**src/rtl/cpu_pkg.sv**
```systemverilog
// Shared CPU definitions: load/store opcode numbers, LSU state encoding,
// access widths and small opcode-decoding helpers.
package cpu_pkg;

  localparam logic [31:0] OP_LB  = 32'd27;
  localparam logic [31:0] OP_LH  = 32'd28;
  localparam logic [31:0] OP_LW  = 32'd29;
  localparam logic [31:0] OP_LBU = 32'd30;
  localparam logic [31:0] OP_LHU = 32'd31;
  localparam logic [31:0] OP_SB  = 32'd32;
  localparam logic [31:0] OP_SH  = 32'd33;
  localparam logic [31:0] OP_SW  = 32'd34;

  typedef enum logic [1:0] {
    LSU_IDLE   = 2'd0,
    LSU_ACCESS = 2'd1,
    LSU_DONE   = 2'd2
  } lsu_state_t;

  typedef enum logic [1:0] {
    ACC_BYTE = 2'd0,
    ACC_HALF = 2'd1,
    ACC_WORD = 2'd2
  } access_width_t;

  function automatic logic op_is_lsu(input logic [31:0] op);
    return (op >= OP_LB) && (op <= OP_SW);
  endfunction

  function automatic logic op_is_load(input logic [31:0] op);
    return (op >= OP_LB) && (op <= OP_LHU);
  endfunction

  function automatic logic op_is_signed(input logic [31:0] op);
    return (op == OP_LB) || (op == OP_LH);
  endfunction

  function automatic access_width_t op_width(input logic [31:0] op);
    access_width_t w;
    case (op)
      OP_LB, OP_LBU, OP_SB: w = ACC_BYTE;
      OP_LH, OP_LHU, OP_SH: w = ACC_HALF;
      default:              w = ACC_WORD;
    endcase
    return w;
  endfunction

endpackage

```
**src/rtl/lsu_align.sv**
```systemverilog
// Byte-lane alignment: byte enables and replicated write data for stores,
// read-data shift and sign/zero extension for loads. Purely combinational.
module lsu_align
  import cpu_pkg::*;
(
  input  access_width_t i_width,
  input  logic          i_signed,
  input  logic [1:0]    i_ea_lo,
  input  logic [31:0]   i_sdata,
  input  logic [31:0]   i_rdata,
  output logic [3:0]    o_be,
  output logic [31:0]   o_wdata,
  output logic [31:0]   o_ldata
);

  logic [31:0] w_shifted;

  always_comb begin
    // NOTE: every output gets a default first so no path through the case infers a latch.
    o_be      = 4'b0000;
    o_wdata   = 32'h0;
    o_ldata   = 32'h0;
    w_shifted = 32'h0;
    case (i_width)
      ACC_BYTE: begin
        o_be      = 4'b0001 << i_ea_lo;
        o_wdata   = {4{i_sdata[7:0]}};
        w_shifted = i_rdata >> {i_ea_lo, 3'b000};
        o_ldata   = {{24{i_signed & w_shifted[7]}}, w_shifted[7:0]};
      end
      ACC_HALF: begin
        // Half-word lane follows EA[1] only; EA[0] never moves the lane.
        o_be      = 4'b0011 << {i_ea_lo[1], 1'b0};
        o_wdata   = {2{i_sdata[15:0]}};
        w_shifted = i_rdata >> {i_ea_lo[1], 4'b0000};
        o_ldata   = {{16{i_signed & w_shifted[15]}}, w_shifted[15:0]};
      end
      default: begin
        o_be    = 4'b1111;
        o_wdata = i_sdata;
        o_ldata = i_rdata;
      end
    endcase
  end

endmodule

```
**src/rtl/load_store_unit.sv**
```systemverilog
// Load/store unit: one handshaked data-bus access per load/store opcode with
// bus timeout. Optional misaligned-access trap under LSU_MISALIGN_TRAP_EN.
module load_store_unit
  import cpu_pkg::*;
#(
  parameter int TIMEOUT = 255
) (
  input  logic        i_clk,
  input  logic        i_rst,
  input  logic        i_start,
  input  logic [31:0] i_instruction,
  input  logic [31:0] i_IR,
  input  logic [31:0] i_A,
  input  logic [31:0] i_B,
  output logic [31:0] o_bus_addr,
  output logic [31:0] o_bus_wdata,
  output logic [3:0]  o_bus_be,
  output logic        o_bus_rd,
  output logic        o_bus_wr,
  input  logic [31:0] i_bus_rdata,
  input  logic        i_bus_ack,
  output logic [31:0] o_loaddata,
  output logic        o_load_regfile,
  output logic        o_done,
  output logic        o_busy,
  output logic        o_bus_err,
  output logic        o_misaligned
);

  localparam int CNT_W = (TIMEOUT > 1) ? $clog2(TIMEOUT) : 1;
  localparam logic [CNT_W-1:0] CNT_LAST = CNT_W'((TIMEOUT > 0) ? TIMEOUT - 1 : 0);

  lsu_state_t    r_state;
  access_width_t r_width;
  logic          r_load;
  logic          r_signed;
  logic [31:0]   r_ea;
  logic [31:0]   r_b;
  logic [CNT_W-1:0] r_cnt;
  logic          r_rd;
  logic          r_wr;
  logic [31:0]   r_loaddata;
  logic          r_done;
  logic          r_load_regfile;
  logic          r_bus_err;
  logic          r_misaligned;

  logic          w_valid;
  logic          w_is_load;
  access_width_t w_width;
  logic [31:0]   w_imm;
  logic [31:0]   w_ea;
  logic          w_misaligned;
  logic [3:0]    w_be;
  logic [31:0]   w_wdata;
  logic [31:0]   w_ldata;
  logic          w_unused;

  assign w_valid   = op_is_lsu(i_instruction);
  assign w_is_load = op_is_load(i_instruction);
  assign w_width   = op_width(i_instruction);
  assign w_imm     = w_is_load ? {{20{i_IR[31]}}, i_IR[31:20]}
                               : {{20{i_IR[31]}}, i_IR[31:25], i_IR[11:7]};
  assign w_ea      = i_A + w_imm;
  assign w_unused  = &{1'b0, i_IR[19:12], i_IR[6:0]};

`ifdef LSU_MISALIGN_TRAP_EN
  assign w_misaligned = ((w_width == ACC_HALF) && w_ea[0]) ||
                        ((w_width == ACC_WORD) && (w_ea[1:0] != 2'b00));
`else
  assign w_misaligned = 1'b0;
`endif

  lsu_align u_align (
    .i_width  (r_width),
    .i_signed (r_signed),
    .i_ea_lo  (r_ea[1:0]),
    .i_sdata  (r_b),
    .i_rdata  (i_bus_rdata),
    .o_be     (w_be),
    .o_wdata  (w_wdata),
    .o_ldata  (w_ldata)
  );

  always_ff @(posedge i_clk or posedge i_rst) begin
    if (i_rst) begin
      r_state        <= LSU_IDLE;
      r_width        <= ACC_BYTE;
      r_load         <= 1'b0;
      r_signed       <= 1'b0;
      r_ea           <= 32'h0;
      r_b            <= 32'h0;
      r_cnt          <= '0;
      r_rd           <= 1'b0;
      r_wr           <= 1'b0;
      r_loaddata     <= 32'h0;
      r_done         <= 1'b0;
      r_load_regfile <= 1'b0;
      r_bus_err      <= 1'b0;
      r_misaligned   <= 1'b0;
    end else begin
      // NOTE: non-blocking assignments only; these defaults make the status outputs single-cycle pulses.
      r_done         <= 1'b0;
      r_load_regfile <= 1'b0;
      r_bus_err      <= 1'b0;
      r_misaligned   <= 1'b0;
      case (r_state)
        LSU_IDLE: begin
          if (i_start && w_valid) begin
            r_width  <= w_width;
            r_load   <= w_is_load;
            r_signed <= op_is_signed(i_instruction);
            r_ea     <= w_ea;
            r_b      <= i_B;
            r_cnt    <= '0;
            if (w_misaligned) begin
              r_state      <= LSU_DONE;
              r_done       <= 1'b1;
              r_misaligned <= 1'b1;
            end else begin
              r_state <= LSU_ACCESS;
              r_rd    <= w_is_load;
              r_wr    <= ~w_is_load;
            end
          end
        end
        LSU_ACCESS: begin
          if (i_bus_ack) begin
            r_rd    <= 1'b0;
            r_wr    <= 1'b0;
            r_state <= LSU_DONE;
            r_done  <= 1'b1;
            if (r_load) begin
              r_loaddata     <= w_ldata;
              r_load_regfile <= 1'b1;
            end
          end else if ((TIMEOUT != 0) && (r_cnt == CNT_LAST)) begin
            r_rd      <= 1'b0;
            r_wr      <= 1'b0;
            r_state   <= LSU_DONE;
            r_done    <= 1'b1;
            r_bus_err <= 1'b1;
          end else begin
            r_cnt <= r_cnt + 1'b1;
          end
        end
        LSU_DONE: r_state <= LSU_IDLE;
        default:  r_state <= LSU_IDLE;
      endcase
    end
  end

  // Lane enables are only meaningful while a strobe is up.
  assign o_bus_be       = (r_rd | r_wr) ? w_be : 4'b0000;
  assign o_bus_addr     = {r_ea[31:2], 2'b00};
  assign o_bus_wdata    = w_wdata;
  assign o_bus_rd       = r_rd;
  assign o_bus_wr       = r_wr;
  assign o_loaddata     = r_loaddata;
  assign o_load_regfile = r_load_regfile;
  assign o_done         = r_done;
  assign o_busy         = (r_state != LSU_IDLE);
  assign o_bus_err      = r_bus_err;
  assign o_misaligned   = r_misaligned;

endmodule

```
**config.mk**
```make
export PLATFORM = ihp-sg13g2
export DESIGN_NAME = load_store_unit
export DESIGN_NICKNAME = d
export VERILOG_FILES = /design/src/rtl/cpu_pkg.sv /design/src/rtl/lsu_align.sv /design/src/rtl/load_store_unit.sv
export SDC_FILE = /design/constraint.sdc
export NUM_CORES = 1
export LEC_CHECK = 0
export ABC_AREA = 1
export BUFFER_PORTS_ARGS = -buffer_cell sg13g2_buf_2
export CAP_MARGIN = 20
export CELL_PAD_IN_SITES_DETAIL_PLACEMENT = 1
export CELL_PAD_IN_SITES_GLOBAL_PLACEMENT = 2
export CORE_MARGIN = 18
export CORE_UTILIZATION = 25
export DETAILED_ROUTE_END_ITERATION = 16
export PLACE_DENSITY_LB_ADDON = 0.1
export SYNTH_ARGS = -nofsm -noshare
export SYNTH_HDL_FRONTEND = slang
export SYNTH_SLANG_ARGS = --single-unit
```
**constraint.sdc**
```tcl
create_clock -name i_clk -period 3.23 [get_ports i_clk]
set_clock_uncertainty 0.15 [all_clocks]
set_input_delay 0.1615 -clock i_clk [delete_from_list [all_inputs] [get_ports i_clk]]
set_output_delay 0.1615 -clock i_clk [all_outputs]
set_load 0.01 [all_outputs]
```
==> results of run 1 <==
[power by group]
part	switching (mW)	total [mW]	internal, mW
combinational	0.174	0.361	0.187
sequential	0.00257	1.89	1.88
clock	0.630	2.11	1.48
total	0.807	4.36	3.55
[Yosys cell counts]
library cell | number | area (um^2)
a21oi_1 | 74 | 671
a22oi_1 | 23 | 250
o21ai_1 | 85 | 771
inv_2 | 1 | 7.26
nor2b_1 | 16 | 145
a21oi_2 | 2 | 29.0
buf_1 | 74 | 537
xnor2_1 | 21 | 305
nor4_1 | 3 | 32.7
inv_1 | 121 | 659
nand4_1 | 3 | 32.7
nand3b_1 | 1 | 12.7
a21o_1 | 2 | 25.4
mux2_1 | 16 | 290
or2_1 | 3 | 27.2
nand2_1 | 157 | 1140
nand3_1 | 40 | 363
nor3_1 | 17 | 154
xor2_1 | 24 | 348
buf_2 | 2 | 18.1
dfrbpq_1 | 115 | 5630
nor2_2 | 3 | 32.7
buf_4 | 2 | 29.0
tielo | 1 | 7.26
nand2b_2 | 3 | 43.5
a221oi_1 | 12 | 174
nand2_2 | 15 | 163
and2_1 | 9 | 81.6
nor2_1 | 103 | 748
nand2b_1 | 20 | 181
[stage by stage]
| stage | std cells | hold slack, ps | instance area [um^2] | setup slack (ps) | total power, mW |
|---|---|---|---|---|---|
| after CTS | 1364 | 1.45 | 18200 | 24.9 | 4.39 |
| after detailed placement | 1210 | 136 | 15100 | 78.4 | 2.19 |
| after global placement | 1210 | 128 | 15100 | 146 | 2.19 |
| final | 1370 | 8.80 | 18300 | 395 | 4.36 |
| after global routing | 1370 | 32.6 | 18300 | 37.5 | 4.51 |
| after floorplan | 970 | 70.2 | 12900 | 739 | 2.07 |
[layout make-up]
cell class	instances	area (um^2)	area share, %
Timing Repair Buffer	416	4350	23.8
Clock inverter	13	70.8	0.387
Inverter	122	666	3.64
Multi-Input combinational cell	652	6040	33.0
Clock buffer	49	1500	8.23
Tie cell	3	21.8	0.119
Sequential cell	115	5630	30.8
[state kept, by name (all words and copies together), names as in the netlist]
register,count
o_load_regfile,1
o_bus_err,1
r_ea,32
o_done,1
r_load,1
o_bus_wr,1
o_loaddata,32
r_signed,1
r_state,2
r_b,32
o_bus_rd,1
r_width,2
r_cnt,8
[worst paths after layout]
path,to,cells after the start,startpoint,slack (ps)
max,r_ea[30]$_DFFE_PP0P_,33,i_instruction[7],390
min,r_signed$_DFFE_PP0P_,4,i_instruction[2],9
max reg2reg,o_loaddata[6]$_DFFE_PP0P_,8,r_width[1]$_DFFE_PP0P_,1000
min reg2reg,o_loaddata[20]$_DFFE_PP0P_,2,o_loaddata[20]$_DFFE_PP0P_,140
max in group asynchronous,o_loaddata[5]$_DFFE_PP0P_,7,i_rst,1650
min in group asynchronous,r_b[14]$_DFFE_PP0P_,3,i_rst,360
[per-layer routing]
| metal | up-vias | GRT usage (%) |
|---|---|---|
| Metal5 | - | 0 |
| Metal4 | 0 | 0 |
| Metal3 | 18 | 12.1 |
| Metal2 | 3342 | 17.7 |
| Metal1 | 3971 | - |
[worst max-delay path, delay by kind of cell]
| family | cells | cell delay (ps) |
|---|---|---|
| compound gates | 2 | 260 |
| buf+inv | 4 | 600 |
| simple gates | 27 | 1920 |
[repair_timing]
| action | CTS | global route |
|---|---|---|
| hold buffers | 92 | 1 |
| setup endpoints to repair | 0 | 4 |
| setup buffers | 0 | 5 |
| hold endpoints to repair | 92 | 1 |
| gates resized for setup | 0 | 9 |
[cells by family after synthesis]
family,after synthesis
flip-flops,115
AO/OA/AOI/OAI,198
multiplexers,16
XOR/XNOR,45
other,1
buffers and inverters,200
AND/OR/NAND/NOR,393
==> results.md, run 1 <==
* Syn Inst Count at 968
* Detailed-router iteration count before antenna repair at 4
* Yosys warns at 1
* Most common cell after layout, fill and taps aside: buf_2
* Average cell area after synthesis at 13.3 um^2
* Final worst-path cycle share at 87.8%
* Core Util, Final at 36.2%
* Uppermost layer routed: Metal4
* Drt wl/cell at 28.3 um
* Pwr per Cell Area at 238 mW/mm^2
* Clock Latency Late Sink at 380 ps
* XOR/XNOR share of the synthesized area at 5.06%
* Clk buf depth at 3
* Vias in the first global route at 8299
* Vias at 7331
* VDD IR max at 4.76 mV
* Complex-gate fraction of the synthesized area at 14.9%
* Seq/Total Area, Yosys at 43.6%
* Max-fanout violation count at 1
* Total routed wirelength at 38800 um
* CTS tree: built
* Yosys reg bits at 115
* Library cells used by synthesis at 30
* Hpwl dp at 31000 um
* RSZ-0062 raised after global routing: false
* Critical path type: primary input to register
* Core Box Area at 0.0505 mm^2
* Slew headroom at 83.6%
* Die X at 263 um
* Critical Path Start Type: primary input
* Slowest stage delay, CP at 380 ps
* Via density per instance at 5.35
* GRT Util Overall at 7.30%
* # port buffers at 252
* Root buffer cell: buf_8
* Pin count of the biggest net entering global routing at 17
* Die area at 0.0693 mm^2
* Total gr overflow at 0
* First-pass GRT wire length at 58400 um
* H-tree depth at 5
* Slowest cell on the critical path: dlygate4sd3_1
* Antenna-violating nets left at 0
* Metal2 wire length at 21000 um
* Synth Cell Area at 0.0129 mm^2
* Iter 0 DRT Violations at 283
* Simple-gate area share of the yosys netlist at 24.5%
* P&R area growth vs syn at 41.6%
* # rows at 59
* N_diodes at 0
* Most frequent cells in the layout: buf_2 (255), nand2_1 (155), inv_1 (134)
* Data arrival, critical path at 2940 ps
* Failing checks: max-fanout violations
* Crit path max fanout at 7
* WL Metal4 at 143 um
* WP data required at 3330 ps
* Path category of the worst min-delay check: primary input to register
* Share of layout cells above drive strength 1 at 24.5%
* Fill count at 3743
* Post-synthesis mux area share at 2.25%
* Tap cell count at 0
* Max-Cap Viols at 0
* Final Setup Violations at 0
* DR WL Metal3 at 17600 um
* Status: finished with violations
* Fmax at 353 MHz
* Final Hold Viols at 0
* Worst-Margin Slew at 412 ps
* Initial Utilization at 25.6%
* Leak at 2010 nW
* Final #Nets at 1523
* Slew Viols, Final at 0
* Critical path capture point type: register
* Die H at 263 um
* Main combinational cell family by area after synthesis: simple AND/OR/NAND/NOR gates
* # DRC at 0
* I/O pin count at 271
* Setup TNS at 0 ps
* Initial antenna violation count at 0
* TritonCTS Sinks at 115
* Gpl congestion at 0.489
* Fin crit period at 2840 ps
* TritonCTS buffer count at 49
* Clock transition at path regs at 30 ps
No activity file was read; power rests on OpenSTA's default activity.
==> run 2, diff against run 1 <==
--- a/config.mk
+++ b/config.mk
@@ -11,9 +11,10 @@
 export CELL_PAD_IN_SITES_DETAIL_PLACEMENT = 1
 export CELL_PAD_IN_SITES_GLOBAL_PLACEMENT = 2
 export CORE_MARGIN = 18
-export CORE_UTILIZATION = 25
+export CORE_UTILIZATION = 31
 export DETAILED_ROUTE_END_ITERATION = 16
 export PLACE_DENSITY_LB_ADDON = 0.1
+export SLEW_MARGIN = 30
 export SYNTH_ARGS = -nofsm -noshare
 export SYNTH_HDL_FRONTEND = slang
 export SYNTH_SLANG_ARGS = --single-unit
==> run 2 against run 1 <==
Compared with the run above: the flow still finishes with violations (max-fanout violations); via count grew 0.27%; setup slack lost 2.3 ps; sequential cell count is the same; largest cell class unchanged.
==> results.md, run 2 (synthesis gave the netlist of run 1 again) <==
* Status: finished with violations
* Failing checks: max-fanout violations
* Clock transition at path regs at 30 ps (about the same)
* Iter 0 DRT Violations at 383 (+35%)
* Via density per instance at 5.39 (+0.64%)
* Max-fanout violation count at 1 (unchanged)
* Gpl congestion at 0.509 (+4.1%)
* Tap cell count at 0 (unchanged)
* Detailed-router iteration count before antenna repair at 4 (unchanged)
* Critical path type: primary input to register
* Path category of the worst min-delay check: primary input to register
* Vias in the first global route at 8129 (-2.0%)
* TritonCTS Sinks at 115 (unchanged)
* Final Setup Violations at 0 (unchanged)
* Clk buf depth at 3 (unchanged)
* # rows at 53 (-10%)
* Critical path capture point type: register
* Worst-Margin Slew at 437 ps (+24.9 ps)
* Total routed wirelength at 37100 um (-4.3%)
* Hpwl dp at 29200 um (-5.7%)
* Drt wl/cell at 27.2 um (-4.0%)
* FF+latch area at 0.00563 mm^2 (unchanged)
* N_diodes at 0 (unchanged)
* Setup WS post-layout at 392 ps (-2.34 ps)
* I/O pin count at 271 (unchanged)
* WP data required at 3330 ps (about the same)
* Die area at 0.0576 mm^2 (-17%)
* Pwr per Cell Area at 237 mW/mm^2 (-0.38%)
* Area of the multi-input gates at 0.00602 mm^2 (-0.30%)
* Total gr overflow at 0 (unchanged)
* Slowest stage delay, CP at 350 ps (-30 ps)
* GRT Util Overall at 8.60% (+1.3 points)
* Final Hold Viols at 0 (unchanged)
* P&R area growth vs syn at 40.8%
* Clock Latency Late Sink at 370 ps (about the same)
* Critical Path Start Type: primary input
* Initial Utilization at 31.7% (+6.1 points)
* Final #Nets at 1518 (-0.33%)
* Leak at 1420 nW (-30%)
* VDD IR max at 17.1 mV (+260%)
* Fmax at 352 MHz (about the same)
* Crit path max fanout at 6 (-1)
* Share of layout cells above drive strength 1 at 24.0% (-0.50 points)
* Register-to-Register Path Depth at 8 (unchanged)
* Fill count at 2941 (-21%)
* Data arrival, critical path at 2930 ps (about the same)
* Antenna-violating nets left at 0 (unchanged)
* RSZ-0062 raised after global routing: false
* Resized cells post-CTS at 0 (unchanged)
* Fin crit period at 2840 ps (+2.34 ps)
* Most frequent cells in the layout: buf_2 (254), nand2_1 (157), inv_1 (134)
* H-tree depth at 5 (unchanged)
* Max-Cap Viols at 0 (unchanged)
* TritonCTS buffer count at 49 (unchanged)
* CTS tree: built
* Crit path top cell by count: nand2_2
* Die H at 240 um (-8.8%)
* Core Box Area at 0.0408 mm^2 (-19%)
* Root buffer cell: buf_8
* Slew headroom at 82.6% (-0.99 points)
* DP Worst Slack at 154 ps (+75.2 ps)
* Die X at 240 um (-8.8%)
* Setup TNS at 0 ps (unchanged)
* Initial antenna violation count at 0 (unchanged)
* # DRC at 0 (unchanged)
* Final worst-path cycle share at 87.8% (about the same)
* # port buffers at 252 (unchanged)
* Slowest cell on the critical path: dlygate4sd3_1
* First-pass GRT wire length at 57100 um (-2.1%)
* Vias at 7351 (+0.27%)
* Pin count of the biggest net entering global routing at 17 (unchanged)
* Slew Viols, Final at 0 (unchanged)
* Most common cell after layout, fill and taps aside: buf_2
* Worst Hold Path Cells at 4 (unchanged)
## run 2: per-layer routing
metal   vias to the layer above  GRT usage (%)  wire (um)
Metal1                     3968              -          -
Metal2                     3311           22.9      21300
Metal3                       68           12.6      15300
Metal4                        4          0.106        478
Metal5                        -              0         17
## run 2: critical path: cells and delay by family
family                 cells  cell delay [ps]
AO/OA/AOI/OAI              4              520
AND/OR/NAND/NOR           20             1510
buffers and inverters      3              610
XOR/XNOR                   1              150
## run 2: where the power goes
group	internal [mW]	switching [mW]	total [mW]
Clock	1.48	0.598	2.08
Combinational	0.182	0.172	0.354
Sequential	1.88	0.00307	1.89
## run 2: final timing paths
path / from / to / slack, ps
max reg2reg: r_width[1]$_DFFE_PP0P_ / o_loaddata[1]$_DFFE_PP0P_ / 1090
min reg2reg: o_loaddata[17]$_DFFE_PP0P_ / o_loaddata[17]$_DFFE_PP0P_ / 140
max: i_instruction[1] / r_ea[29]$_DFFE_PP0P_ / 390
max in group asynchronous: i_rst / r_ea[3]$_DFFE_PP0P_ / 1690
min in group asynchronous: i_rst / r_b[21]$_DFFE_PP0P_ / 390
min: i_A[18] / r_ea[18]$_DFFE_PP0P_ / 8
## run 2: stage by stage
stage	power [mW]	hold WS [ps]	utilization (%)	instances	area [um^2]
after floorplan	2.07	70.2	-	970	12900
after global placement	2.19	127	37.1	1212	15100
after detailed placement	2.19	131	37.1	1212	15100
after CTS	4.34	3.57	44.6	1365	18200
after global routing	4.47	19.0	44.6	1365	18200
final	4.32	8.04	44.6	1365	18200
## run 2: area by class of cell
| cell class | count | area share [%] |
|---|---|---|
| clock buffers | 49 | 8.27 |
| multi-input cells | 652 | 33.1 |
| repair buffers | 411 | 23.5 |
| tie cells | 3 | 0.120 |
| flip-flops and latches | 115 | 31.0 |
| inverters | 122 | 3.66 |
| clock inverters | 13 | 0.389 |
## run 2: timing repair
| action | CTS | global route |
|---|---|---|
| endpoints found under the hold margin | 86 | 0 |
| hold buffers | 91 | 0 |
| setup buffers | 0 | 0 |
